`config.mk`:
```
export PLATFORM = asap7
export DESIGN_NAME = uart_frame_decoder_flat
export DESIGN_NICKNAME = d
export VERILOG_FILES = /design/src/rtl/uart_frame_decoder_pkg.sv /design/src/rtl/uart_frame_decoder_if.sv /design/src/rtl/uart_frame_decoder_timer.sv /design/src/rtl/uart_frame_decoder.sv /design/src/flat_wrapper.sv
export SDC_FILE = /design/constraint.sdc
export NUM_CORES = 1
export LEC_CHECK = 0
export ABC_CLOCK_PERIOD_IN_PS = 400
export BUFFER_PORTS_ARGS = -buffer_cell BUFx2_ASAP7_75t_R
export CAP_MARGIN = 20
export CORE_MARGIN = 1.5
export CORE_UTILIZATION = 35
export CORNER = TC
export CTS_CLUSTER_SIZE = 25
export DETAILED_ROUTE_END_ITERATION = 10
export HOLD_SLACK_MARGIN = 2.0
export MAX_ROUTING_LAYER = M5
export PLACE_DENSITY_LB_ADDON = 0.08
export SLEW_MARGIN = 20
export SYNTH_ARGS = -nofsm -noshare
export SYNTH_HDL_FRONTEND = slang
export SYNTH_SLANG_ARGS = --single-unit
```
`constraint.sdc`:
```
# times in ps, capacitances in fF
create_clock -name clk -period 400 [get_ports clk]
set_input_delay 20 -clock clk [delete_from_list [all_inputs] [get_ports clk]]
set_output_delay 20 -clock clk [all_outputs]
set_load 0.5 [all_outputs]
```
`src/rtl/uart_frame_decoder_pkg.sv`:
```
// +----------------------------------------------------------------------------+
// | uart_frame_pkg                                                             |
// | Shared state encoding, error codes and framing defaults for the decoder.   |
// | Optional feature macro: FRAME_CHECKSUM_EN (adds the CHK state).            |
// | Revision: 1.0                                                              |
// +----------------------------------------------------------------------------+
`default_nettype none

package uart_frame_pkg;

  typedef enum logic [1:0] {
    ST_IDLE = 2'd0,
    ST_BCNT = 2'd1,
    ST_BODY = 2'd2
`ifdef FRAME_CHECKSUM_EN
    ,
    ST_CHK  = 2'd3
`endif
  } state_t;

  typedef enum logic [1:0] {
    ERR_ABORT   = 2'd0,
    ERR_BADLEN  = 2'd1,
    ERR_TIMEOUT = 2'd2,
    ERR_BADCHK  = 2'd3
  } err_t;

  localparam logic [7:0] DEF_SP_SYNC = 8'h7E;
  localparam logic [7:0] DEF_SP_ESC  = 8'hFE;

endpackage

`default_nettype wire

```
`src/rtl/uart_frame_decoder_if.sv`:
```
// +----------------------------------------------------------------------------+
// | uart_frame_decoder_if                                                      |
// | Byte input and message output bundle; master feeds bytes, slave decodes.   |
// | Revision: 1.0                                                              |
// +----------------------------------------------------------------------------+
`default_nettype none

interface uart_frame_decoder_if #(
  parameter int MAX_BYTES = 10
);
  logic [7:0]             rx_byte;
  logic                   rx_valid;
  logic [MAX_BYTES*8-1:0] msg_data;
  logic [7:0]             msg_len;
  logic                   msg_valid;
  logic                   msg_err;
  logic [1:0]             err_code;
  logic                   busy;

  modport master (
    output rx_byte, rx_valid,
    input  msg_data, msg_len, msg_valid, msg_err, err_code, busy
  );

  modport slave (
    input  rx_byte, rx_valid,
    output msg_data, msg_len, msg_valid, msg_err, err_code, busy
  );
endinterface

`default_nettype wire

```
`src/rtl/uart_frame_decoder_timer.sv`:
```
// +----------------------------------------------------------------------------+
// | frame_timer                                                                |
// | Saturating inter-byte counter; expired flags the cycle it would hit limit. |
// | Revision: 1.0                                                              |
// +----------------------------------------------------------------------------+
`default_nettype none

module frame_timer #(
  parameter int TIMEOUT = 100
) (
  input  logic clk,
  input  logic reset,
  input  logic clr,
  input  logic en,
  output logic expired
);
  localparam int            W     = $clog2(TIMEOUT + 1);
  localparam logic [W-1:0]  LIMIT = W'(TIMEOUT);

  logic [W-1:0] r_cnt;

  always_ff @(posedge clk or negedge reset) begin
    if (!reset) begin
      r_cnt <= '0;
    end else if (clr) begin
      r_cnt <= '0;
    end else if (en && (r_cnt != LIMIT)) begin
      r_cnt <= r_cnt + W'(1);
    end
  end

  // A same-cycle clear means a byte arrived, and the byte always wins.
  assign expired = en && !clr && (r_cnt == (LIMIT - W'(1)));

endmodule

`default_nettype wire

```
`src/rtl/uart_frame_decoder.sv`:
```
// +----------------------------------------------------------------------------+
// | uart_frame_decoder                                                         |
// | Strips SYNC/ESC framing, validates length and commits payload messages.    |
// | Optional feature macro: FRAME_CHECKSUM_EN (trailing checksum byte).        |
// | Revision: 1.0                                                              |
// +----------------------------------------------------------------------------+
`default_nettype none

module uart_frame_decoder
  import uart_frame_pkg::*;
#(
  parameter int         MAX_BYTES = 10,
  parameter int         TIMEOUT   = 100,
  parameter logic [7:0] SP_SYNC   = DEF_SP_SYNC,
  parameter logic [7:0] SP_ESC    = DEF_SP_ESC
) (
  input  logic                  clk,
  input  logic                  reset,
  uart_frame_decoder_if.slave   bus
);
  localparam logic [7:0] MAX_LEN = 8'(MAX_BYTES);

  state_t                 r_state;
  err_t                   r_err_code;
  logic                   r_esc;
  logic [7:0]             r_len;
  logic [7:0]             r_idx;
  logic [MAX_BYTES*8-1:0] r_buf;
  logic [MAX_BYTES*8-1:0] r_msg_data;
  logic [7:0]             r_msg_len;
  logic                   r_msg_valid;
  logic                   r_msg_err;
`ifdef FRAME_CHECKSUM_EN
  logic [7:0]             r_sum;
`endif

  logic [MAX_BYTES*8-1:0] w_buf_ins;
  logic                   w_last;
  logic                   w_timer_en;
  logic                   w_expired;

  assign w_timer_en = (r_state != ST_IDLE);
  assign w_last     = (r_idx == (r_len - 8'd1));

  // Working buffer with the incoming byte placed at the current index.
  always_comb begin
    w_buf_ins = r_buf;
    w_buf_ins[int'(r_idx)*8 +: 8] = bus.rx_byte;
  end

  frame_timer #(
    .TIMEOUT (TIMEOUT)
  ) u_timer (
    .clk     (clk),
    .reset   (reset),
    .clr     (bus.rx_valid),
    .en      (w_timer_en),
    .expired (w_expired)
  );

  always_ff @(posedge clk or negedge reset) begin
    if (!reset) begin
      r_state     <= ST_IDLE;
      r_err_code  <= ERR_ABORT;
      r_esc       <= 1'b0;
      r_len       <= 8'd0;
      r_idx       <= 8'd0;
      r_buf       <= '0;
      r_msg_data  <= '0;
      r_msg_len   <= 8'd0;
      r_msg_valid <= 1'b0;
      r_msg_err   <= 1'b0;
`ifdef FRAME_CHECKSUM_EN
      r_sum       <= 8'd0;
`endif
    end else begin
      r_msg_valid <= 1'b0;
      r_msg_err   <= 1'b0;
      if (bus.rx_valid) begin
        if (!r_esc && (bus.rx_byte == SP_ESC)) begin
          r_esc <= 1'b1;
        end else if (!r_esc && (bus.rx_byte == SP_SYNC)) begin
          if (r_state != ST_IDLE) begin
            r_msg_err  <= 1'b1;
            r_err_code <= ERR_ABORT;
          end
          r_state <= ST_BCNT;
          r_buf   <= '0;
          r_idx   <= 8'd0;
        end else begin
          r_esc <= 1'b0;
          case (r_state)
            ST_IDLE: r_state <= ST_IDLE;
            ST_BCNT: begin
              if ((bus.rx_byte == 8'd0) || (bus.rx_byte > MAX_LEN)) begin
                r_msg_err  <= 1'b1;
                r_err_code <= ERR_BADLEN;
                r_state    <= ST_IDLE;
              end else begin
                r_len   <= bus.rx_byte;
                r_state <= ST_BODY;
`ifdef FRAME_CHECKSUM_EN
                r_sum   <= bus.rx_byte;
`endif
              end
            end
            ST_BODY: begin
              r_buf <= w_buf_ins;
              r_idx <= r_idx + 8'd1;
`ifdef FRAME_CHECKSUM_EN
              r_sum <= r_sum + bus.rx_byte;
              if (w_last) begin
                r_state <= ST_CHK;
              end
`else
              if (w_last) begin
                r_msg_data  <= w_buf_ins;
                r_msg_len   <= r_len;
                r_msg_valid <= 1'b1;
                r_state     <= ST_IDLE;
              end
`endif
            end
`ifdef FRAME_CHECKSUM_EN
            ST_CHK: begin
              if (8'(r_sum + bus.rx_byte) == 8'd0) begin
                r_msg_data  <= r_buf;
                r_msg_len   <= r_len;
                r_msg_valid <= 1'b1;
              end else begin
                r_msg_err   <= 1'b1;
                r_err_code  <= ERR_BADCHK;
              end
              r_state <= ST_IDLE;
            end
`endif
            default: r_state <= ST_IDLE;
          endcase
        end
      end else if (w_expired) begin
        r_msg_err  <= 1'b1;
        r_err_code <= ERR_TIMEOUT;
        r_state    <= ST_IDLE;
        r_esc      <= 1'b0;
      end
    end
  end

  assign bus.msg_data  = r_msg_data;
  assign bus.msg_len   = r_msg_len;
  assign bus.msg_valid = r_msg_valid;
  assign bus.msg_err   = r_msg_err;
  assign bus.err_code  = r_err_code;
  assign bus.busy      = (r_state != ST_IDLE);

endmodule

`default_nettype wire
```
`src/flat_wrapper.sv`:
```
// flat-port wrapper written by rule: the top's interface ports become plain ports
module uart_frame_decoder_flat import uart_frame_pkg::*;
#(
  parameter int         MAX_BYTES = 10,
  parameter int         TIMEOUT   = 100,
  parameter logic [7:0] SP_SYNC   = DEF_SP_SYNC,
  parameter logic [7:0] SP_ESC    = DEF_SP_ESC
)
  (clk, reset, bus_rx_byte, bus_rx_valid, bus_msg_data, bus_msg_len, bus_msg_valid, bus_msg_err, bus_err_code, bus_busy);
  uart_frame_decoder_if #(.MAX_BYTES(MAX_BYTES)) bus_i ();
  input  logic clk;
  input  logic reset;
  input wire logic [$bits(bus_i.rx_byte)-1:0] bus_rx_byte;
  input wire logic [$bits(bus_i.rx_valid)-1:0] bus_rx_valid;
  output wire logic [$bits(bus_i.msg_data)-1:0] bus_msg_data;
  output wire logic [$bits(bus_i.msg_len)-1:0] bus_msg_len;
  output wire logic [$bits(bus_i.msg_valid)-1:0] bus_msg_valid;
  output wire logic [$bits(bus_i.msg_err)-1:0] bus_msg_err;
  output wire logic [$bits(bus_i.err_code)-1:0] bus_err_code;
  output wire logic [$bits(bus_i.busy)-1:0] bus_busy;
  assign bus_i.rx_byte = bus_rx_byte;
  assign bus_i.rx_valid = bus_rx_valid;
  assign bus_msg_data = bus_i.msg_data;
  assign bus_msg_len = bus_i.msg_len;
  assign bus_msg_valid = bus_i.msg_valid;
  assign bus_msg_err = bus_i.msg_err;
  assign bus_err_code = bus_i.err_code;
  assign bus_busy = bus_i.busy;
  uart_frame_decoder #(.MAX_BYTES(MAX_BYTES), .TIMEOUT(TIMEOUT), .SP_SYNC(SP_SYNC), .SP_ESC(SP_ESC)) u_core (.clk(clk), .reset(reset), .bus(bus_i));
endmodule
```
==> results_dict.tcl, run 1 <==
set metrics [dict create \
    status "finished, final reports clean" \
    power_leakage_nw 124.0 \
    wl_m2_um 1604 \
    slew_headroom_pct 30.59 \
    synth_area_per_cell_um2 0.1435 \
    fin_nets 1376 \
    vias_per_cell 6.885 \
    finalSetupViolCount 0 \
    timing.fmax_ghz 2.583 \
    dieArea_um2 558.9 \
    hpwl_um 2489 \
    clock-sinks 198 \
    cts_tree "done" \
    worstPathRequired_ps 469 \
    rr_startpoint "u_core.r_len[1]" \
    cts_root_buffer "BUFx4" \
    final_max_slew_viol_count 0 \
    start_util_pct 35.23 \
    critPathArrivalTime_ps 456 \
    r2r_cells 9 \
    cp-end-kind "flop" \
    reg2reg_slack_ps 13 \
    path_class "reg2reg" \
    fp-row-count 76 \
    grt_pass1_wl_um 5412 \
    core_region_area_um2 423.3 \
    chipHeight_um 23.64 \
    drt_first_iter_violations 238 \
    synth_seq_cells 198 \
    cts_inserted_buffers 17 \
    synth_commonest_cells "DFFASRHQNx1, INVx1, NAND2x1, AO21x1, OA21x2" \
    cts.clk_slew.worst_paths_ps 17 \
    clk_path_buf_depth 2 \
    slowest_delay_ps 80 \
    peakVddDrop_v 0.002669 \
    drcViolationCount 0 \
    grt_overflow_total 0 \
    dpl_cell_area_um2 169.2 \
    synth-warning-count 1 \
    routed-via-count 10510 \
    critPathLaunch "u_core.r_len[1]" \
    async_flop_share_pct 100.0 \
    wirelength_um 3569 \
    syn-cell-area_um2 149.1 \
    grt_pass1_vias 9141 \
    drive_above_1_share_pct 26.76 \
    grt_start_max_net_pins 71 \
    grt_util_all_layers_pct 9.990 \
    timing.critical_path.buf_inv 3 \
    crit_path_end "u_core.bus.msg_data[19]" \
    fp.dieW_um 23.64 \
    critical_path.top_delay_family "simple AND/OR/NAND/NOR gates" \
    worstSetupStartpointType "flop" \
    cap_violations 0 \
    htreeDepth 4 \
    power_mw 1.104 \
    hold_violations 0 \
    yosysMostFrequentCell "DFFASRHQNx1" \
    fin_area_um2 175.9 \
    post-route-period-util_pct 96.78 \
    ys_seq_area_share_pct 50.34 \
    timing.critical_path.cells "BUFx3, NAND2x1, XNOR2x2, OR3x1, OR5x1, BUFx6f, BUFx3, NAND2x1, OA21x2" \
    hold_path.class "in2async" \
    synthTopCellsByArea "DFFASRHQNx1, NAND2x1, OA21x2" \
    firstDrtPassIters 3 \
    cp_max_fo 19 \
    antenna_left 0 \
    synth_top_area_cell "DFFASRHQNx1" \
    wl_m3_um 1653 \
    routabilityCongestion 0.5726 \
    skew_ps 6.797 \
    cp.depth 9 \
    insertion_delay_ps 89 \
    rr_endpoint "u_core.bus.msg_data[19]" \
    port_buffers 103 \
    synth_cell_types 33 \
    power_density_mw_per_mm2 6278 \
    synth_top_flop_cell "DFFASRHQNx1" \
    wl_per_cell_um 2.337 \
    worst_pin_slew_ps 222.1 \
    diodes 0 \
    synthCells 1039 \
    synth.top_cell.area_share_pct 50.34 \
    finalCriticalPeriod_ps 387.1 \
    m4WireLength_um 231 \
    cp_slowest_cell "DFFASRHQNx1" \
    io_pins 104 \
    area_growth_pct 17.97 \
]
-- layer usage --
| metal | vias to the layer above | share of wire [%] | global-route usage, % |
|---|---|---|---|
| M1 | 3899 | - | - |
| M7 | - | 0 | - |
| M4 | 77 | 6.5 | 2.015 |
| M5 | 0 | 2.2 | 1.849 |
| M3 | 437 | 46 | 14.04 |
| M6 | 0 | 0 | - |
| M2 | 6100 | 45 | 19.90 |
-- how the worst min path moves through the flow --
stage          depth (start not counted)            from                       to  slack (ps)
2_1_floorplan                          0           reset   u_core.bus.err_code[0]          -1
3_3_place_gp                           1           reset  u_core.bus.msg_data[75]          41
3_5_place_dp                           1           reset  u_core.bus.msg_data[75]          41
4_1_cts                                4  bus_rx_byte[3]          u_core.r_len[3]           2
5_1_grt                                4  bus_rx_byte[0]          u_core.r_len[0]           2
6_report                               5           reset  u_core.bus.msg_data[44]           3
-- cells by family after synthesis --
group	Yosys count	synth area share (%)
buffers and inverters	230	8.605
flip-flops	198	50.34
other	1	0.02933
XOR/XNOR	13	1.398
AO/OA/AOI/OAI	298	21.39
AND/OR/NAND/NOR	299	18.24
-- metrics by stage --
stage,utilization [%],setup TNS [ps],cells,setup slack [ps],hold slack (ps)
after floorplan,-,0,1236,43.31,-1.163
final,41.56,0,1527,12.88,2.770
after detailed placement,39.97,0,1476,14.33,40.75
after CTS,41.50,0,1524,7.073,2.250
after global placement,39.97,0,1476,15.29,40.72
after global routing,41.56,-0.4342,1527,-0.4342,2.028
-- power breakdown --
part / leakage (nW) / total [mW] / internal, mW / switching [mW]
Sequential: 33.7 / 0.489 / 0.463 / 0.0260
Clock: 7.18 / 0.449 / 0.246 / 0.203
Combinational: 83.1 / 0.166 / 0.0754 / 0.0906
-- registers in the layout (all words and copies together), names as in the netlist, 2 cells and up --
name / flops
u_core.r_len: 8
u_core.r_buf: 80
u_core.bus.msg_len: 8
u_core.u_timer.r_cnt: 7
u_core.bus.err_code: 2
u_core.r_idx: 8
u_core.bus.msg_data: 80
u_core.r_state: 2
-- layout make-up --
type                    instances  area, um2
repair buffers                182      14.68
clock inverters                 1    0.08748
flip-flops and latches        198      75.06
clock buffers                  28      4.899
inverters                     158      6.911
tie cells                     198      8.661
multi-input cells             610      61.18
well taps                     152      4.432
fillers                      2226      247.4
-- repair_timing --
action | CTS | global route
endpoints found under the setup margin | 0 | 17
hold buffers | 19 | 1
hold endpoints to repair | 103 | 1
setup buffers | 0 | 2
-- cells in the final DEF, fill, tap and decap left out, types with 2 or more instances in the layout --
| cell type | netlist | routed |
|---|---|---|
| BUFx10 | 0 | 21 |
| DFFASRHQNx1 | 198 | 198 |
| OA21x2 | 87 | 87 |
| OR2x2 | 7 | 7 |
| XOR2x2 | 3 | 3 |
| OAI21x1 | 8 | 8 |
| NOR3x1 | 3 | 3 |
| AND5x1 | 7 | 7 |
| AO32x1 | 44 | 44 |
| OA211x2 | 2 | 2 |
| AOI21x1 | 14 | 14 |
| NOR2x1 | 66 | 66 |
| INVx1 | 158 | 158 |
| AO21x1 | 99 | 99 |
| OR4x1 | 4 | 4 |
| OAI22x1 | 32 | 32 |
| AOI221x1 | 2 | 2 |
| XNOR2x2 | 10 | 10 |
| BUFx2 | 48 | 126 |
| AO22x1 | 9 | 9 |
| OR3x1 | 7 | 7 |
| TIEHIx1 | 1 | 198 |
| BUFx6f | 2 | 5 |
| BUFx3 | 20 | 53 |
| NAND2x1 | 102 | 102 |
| AND2x2 | 46 | 46 |
| BUFx8 | 0 | 3 |
| AND3x1 | 36 | 36 |
| AND4x1 | 18 | 18 |
-- worst register-to-register path: stages, from the launching register on --
cell and delay, ps:
DFFASRHQNx1 80, BUFx3 32, NAND2x1 12, XNOR2x2 38, OR3x1 31, OR5x1 57
BUFx6f 30, BUFx3 47, NAND2x1 18, OA21x2 23
Power figures use the tool's default switching activity.
==> run 2: changes to the inputs <==
Settings changed: ABC_CLOCK_PERIOD_IN_PS 400 to 360.
Clock period 400 ps to 360 ps, I/O delays scaled along.
==> run 2 against run 1 <==
  * The run now ends with negative setup slack unresolved
  * Critical path depth is 1 lower
  * Routed wire length rose by 2.2%
  * Fmax rose by 4.0%
  * Global-route usage rose by 0.16 points
  * Sequential power is 11% higher
  * Hold slack improved by 5.4 ps
  * Cell count rose by 1.6%
  * Sequential share of layout area is 1.2 points lower
  * Clock-buffer cell count shrank 3
  * Worst setup slack worse by 25 ps
  * Critical endpoint is now u_core.bus.msg_data[62]
  * Highest routed layer unchanged
==> results_dict.tcl, run 2 (synthesis gave the netlist of run 1 again) <==
set metrics [dict create \
    status "complete, but fails checks" \
    violations "negative setup slack" \
    drive_above_1_share_pct 28.59 \
    area_growth_pct 21.31 \
    cp-end-kind "flop" \
    worst_hold_path.endpoint "u_core.u_timer.r_cnt[0]" \
    utilization_pct 42.73 \
    fp.dieW_um 23.64 \
    grt_util_all_layers_pct 10.15 \
    fin_nets 1397 \
    finalCriticalPeriod_ps 372.3 \
    reg2reg_slack_ps -12 \
    worstSetupStartpointType "flop" \
    peakVddDrop_v 0.002538 \
    dieArea_um2 558.9 \
    drt_first_iter_violations 255 \
    core_region_area_um2 423.3 \
    cap_violations 0 \
    cp_slowest_cell "DFFASRHQNx1" \
    clock-sinks 198 \
    antenna_left 0 \
    final_max_slew_viol_count 0 \
    timing.fmax_ghz 2.686 \
    fp-row-count 76 \
    cts_root_buffer "BUFx4" \
    diodes 0 \
    holdCritStartpoint "bus_rx_valid" \
    m4WireLength_um 221 \
    chipHeight_um 23.64 \
    slowest_delay_ps 79 \
    critical_path.top_delay_family "simple AND/OR/NAND/NOR gates" \
    setup_slack_ps -12.26 \
    wl_m3_um 1722 \
    routabilityCongestion 0.5782 \
    r2r_cells 8 \
    insertion_delay_ps 90 \
    hpwl_um 2491 \
    start_util_pct 35.23 \
    dpl_cell_area_um2 170.0 \
    timing.critical_path.buf_inv 2 \
    vias_per_cell 6.801 \
    firstDrtPassIters 4 \
    port_buffers 103 \
    cts_tree "done" \
    power_mw 1.258 \
    grt_pass1_wl_um 5506 \
    io_pins 104 \
    fin_area_um2 180.9 \
    rr_endpoint "u_core.bus.msg_data[62]" \
    grt_overflow_total 0 \
    cts_inserted_buffers 17 \
    hold_path.class "in2reg" \
    hold_violations 0 \
    grt_start_max_net_pins 69 \
    skew_ps 7.590 \
    wirelength_um 3646 \
    n_fill_cell 2179 \
    worstPathRequired_ps 429 \
    grt_pass1_vias 9355 \
    wl_m2_um 1619 \
    routed-via-count 10550 \
    final_cell_mix "DFFASRHQNx1, TIEHIx1, INVx1" \
    rsz0062_at_grt "yes" \
    finalSetupViolCount 85 \
    drcViolationCount 0 \
    critPathLaunch "u_core.r_len[1]" \
    worst_pin_slew_ps 153.0 \
    cp_max_fo 13 \
    register_area_um2 75.06 \
    wl_per_cell_um 2.351 \
    timing.critical_path.cells "AND5x2, AND5x1, AOI211x1, OR5x1, BUFx6f, BUFx12f, NAND2x1, OA21x2" \
    htreeDepth 4 \
    critPathArrivalTime_ps 441 \
    worstHoldPathCells 5 \
    power_density_mw_per_mm2 6957 \
    rr_startpoint "u_core.r_len[1]" \
    clk_path_buf_depth 2 \
    post-route-period-util_pct 103.4 \
    power_leakage_nw 135.3 \
    multi_input_area_um2 61.66 \
    path_class "reg2reg" \
    cts.clk_slew.worst_paths_ps 19 \
    slew_headroom_pct 52.20 \
]
run 2: timing repair:
action | in CTS | in global routing
pin swaps | 3 | 1
endpoints found under the setup margin | 82 | 102
gates cloned | 1 | 5
gates resized for setup | 10 | 16
setup buffers | 2 | 6
hold buffers | 22 | 1
endpoints found under the hold margin | 96 | 19
run 2: how the worst max path moves through the flow:
stage	to	slack, ps	cells after the start
final	u_core.bus.msg_data[62]	-12	8
after global routing	u_core.bus.msg_data[63]	-19	8
after CTS	u_core.bus.msg_data[64]	-9	8
after detailed placement	u_core.bus.msg_data[9]	-11	8
after global placement	u_core.bus.msg_data[11]	-9	8
after floorplan	u_core.r_buf[48]	3	8
run 2: report_power, final:
group | switching (mW) | internal, mW | total, mW
sequential | 0.0303 | 0.514 | 0.545
clock | 0.245 | 0.281 | 0.526
combinational | 0.101 | 0.0868 | 0.187
total | 0.376 | 0.882 | 1.26
run 2: layout make-up:
cell class / count / share of cell area, %
clock buffers: 25 / 2.644
clock inverters: 7 / 0.4756
tie cells: 198 / 4.788
multi-input cells: 610 / 34.09
well taps: 152 / 2.450
inverters: 158 / 3.821
repair buffers: 203 / 10.24
flip-flops and latches: 198 / 41.50
run 2: worst reg2reg max path, delay by kind of cell, from the launching register on:
kind / cells / stage delay, ps
AND/OR/NAND/NOR: 4 / 166
flip-flops: 1 / 79
buffers and inverters: 2 / 68
AO/OA/AOI/OAI: 2 / 38
run 2: metrics by stage:
step | setup WS, ps | hold slack (ps) | TNS (ps) | instances
final | -12.26 | 8.204 | -661.1 | 1551
after detailed placement | -11.27 | 40.52 | -114.7 | 1480
after CTS | -8.685 | 2.834 | -425.4 | 1537
after global placement | -8.774 | 39.81 | -20.16 | 1480
after global routing | -19.13 | 4.135 | -1303 | 1551
after floorplan | 3.314 | -3.163 | 0 | 1236
run 2: routing by layer:
metal / share of wire (%) / vias to the layer above / track usage (%)
M1: - / 3944 / -
M2: 44 / 6119 / 20.06
M3: 47 / 407 / 14.57
M4: 6.1 / 78 / 1.809
M5: 2.2 / 0 / 1.899
M6: 0 / 0 / -
M7: 0 / - / -
==> run 3: changes to the inputs <==
Settings changed: ABC_CLOCK_PERIOD_IN_PS 360 to 480, CORE_UTILIZATION 35 to 60.
Clock period 360 ps to 480 ps, I/O delays scaled along.
==> run 3 against run 2 <==
  * The run now ends clean
  * Non-clock buffer count decreased by 69
  * Cell area fell by 5.4%
  * Register-to-register slack improved by 42 ps
  * Worst setup slack gained 42 ps
  * Flip-flop and latch count did not move
  * Critical path type unchanged
  * Largest power group unchanged
==> results_dict.tcl, run 3 (synthesis gave the netlist of run 1 again) <==
set metrics [dict create \
    rsz0062_at_grt "no" \
    grt_pass1_vias 9218 \
    post-route-period-util_pct 93.89 \
    stdcell_count 1444 \
    rr_endpoint "u_core.bus.msg_data[69]" \
    fin_nets 1328 \
    final_max_slew_viol_count 0 \
    status "finished, final reports clean" \
    worst_pin_slew_ps 190.0 \
    hold_violations 0 \
    timing.fmax_ghz 2.219 \
    dieArea_um2 352.1 \
    cts_tree "done" \
    use_m2_pct 27.35 \
    chipHeight_um 18.76 \
    setup_slack_ps 29.30 \
    r2r_cells 7 \
    timing.critical_path.buf_inv 1 \
    grt_start_max_net_pins 115 \
    cp_max_fo 114 \
    cts.clk_slew.worst_paths_ps 19 \
    rr_startpoint "u_core.r_idx[2]" \
    fin_area_um2 171.2 \
    clk_path_buf_depth 2 \
    cts_root_buffer "BUFx4" \
    path_class "reg2reg" \
    power_mw 0.9084 \
    routabilityCongestion 0.6263 \
    core_region_area_um2 241.8 \
    area_growth_pct 14.81 \
    antenna_left 0 \
    worstSetupStartpointType "flop" \
    grt_util_all_layers_pct 13.66 \
    wl_m2_um 1147 \
    worstPathRequired_ps 548 \
    cts_inserted_buffers 17 \
    reg2reg_slack_ps 29 \
    cp_slowest_cell "DFFASRHQNx1" \
    insertion_delay_ps 87 \
    critical_path.top_delay_family "simple AND/OR/NAND/NOR gates" \
    drcViolationCount 0 \
    gr-usage-m4_pct 2.123 \
    use_m3_pct 20.05 \
    vias_per_cell 7.191 \
    port_buffers 103 \
    cp-end-kind "flop" \
    power_leakage_nw 116.4 \
    slowest_delay_ps 96 \
    worstHoldPathCells 3 \
    firstDrtPassIters 4 \
    wirelength_um 3031 \
    peakVddDrop_v 0.002169 \
    grt_overflow_total 0 \
    m4WireLength_um 358 \
    hpwl_um 2061 \
    grt_pass1_wl_um 4799 \
    diodes 0 \
    fp-row-count 57 \
    holdCritStartpoint "bus_rx_byte[4]" \
    power_density_mw_per_mm2 5306 \
    wl_m3_um 1446 \
    wl_per_cell_um 2.099 \
    htreeDepth 4 \
    holdWs_ps 6.939 \
    routed-via-count 10380 \
    clock-sinks 198 \
    cts_setup_buffers 0 \
    hold_path.class "in2reg" \
    skew_ps 7.139 \
    io_pins 104 \
    final_cell_mix "DFFASRHQNx1, TIEHIx1, INVx1" \
    dp.cells 1394 \
    timing.critical_path.cells "XOR2x2, XNOR2x2, OR3x1, OR5x1, BUFx24, NAND2x1, OA21x2" \
    worst_hold_path.endpoint "u_core.r_buf[4]" \
    fin_setup_tns_ps 0 \
    cts.hold.buffers_added 17 \
    start_util_pct 61.66 \
    drt_first_iter_violations 341 \
    place_ws_ps 59.05 \
    finalCriticalPeriod_ps 450.7 \
    dpl_cell_area_um2 164.3 \
    fp.dieW_um 18.76 \
    grt.busiest_layer "M2" \
    drive_above_1_share_pct 24.29 \
    cap_violations 0 \
    critPathArrivalTime_ps 518 \
    finalSetupViolCount 0 \
    utilization_pct 70.79 \
    slew_headroom_pct 40.62 \
]
run 3: cell types whose count changed in the layout (fill, tap and decap cells not counted), moves of 5 or more:
cell | previous run | this run
NAND2x1 | 95 | 102
NAND2x2 | 8 | 1
BUFx3 | 54 | 9
BUFx12f | 8 | 0
BUFx2 | 126 | 121
BUFx6f | 9 | 3
run 3: worst max path at each step:
stage,depth (start not counted),end,from
2_1_floorplan,8,u_core.r_buf[48],u_core.r_idx[4]
3_3_place_gp,7,u_core.bus.msg_len[5],u_core.r_idx[2]
3_5_place_dp,7,u_core.bus.msg_data[11],u_core.r_idx[2]
4_1_cts,7,u_core.bus.msg_data[11],u_core.r_idx[2]
5_1_grt,7,u_core.bus.msg_data[59],u_core.r_idx[2]
6_report,7,u_core.bus.msg_data[69],u_core.r_idx[2]
run 3: worst reg2reg max path, delay by kind of cell, from the launching register on:
kind	cells	stage delay [ps]
AND/OR/NAND/NOR	3	186
flip-flops	1	96
XOR/XNOR	2	85
buffers and inverters	1	39
AO/OA/AOI/OAI	1	27
run 3: power breakdown:
group	total (mW)	internal (mW)	switching, mW
logic	0.130	0.0593	0.0709
clock network	0.369	0.180	0.189
registers	0.409	0.385	0.0239
total	0.908	0.625	0.283
run 3: layer usage:
metal | part of all wire (%) | vias to the layer above
M7 | 0 | -
M6 | 0 | 0
M5 | 2.6 | 0
M4 | 12 | 83
M3 | 48 | 781
M2 | 38 | 5714
M1 | - | 3806
run 3: final cells by class:
cell class	instances	area (um2)
Sequential cell	198	75.06
Fill cell	1296	70.64
Multi-Input combinational cell	610	61.18
Timing Repair Buffer	134	10.63
Tie cell	198	8.661
Inverter	158	6.911
Clock buffer	21	3.922
Tap cell	114	3.324
Clock inverter	11	1.516
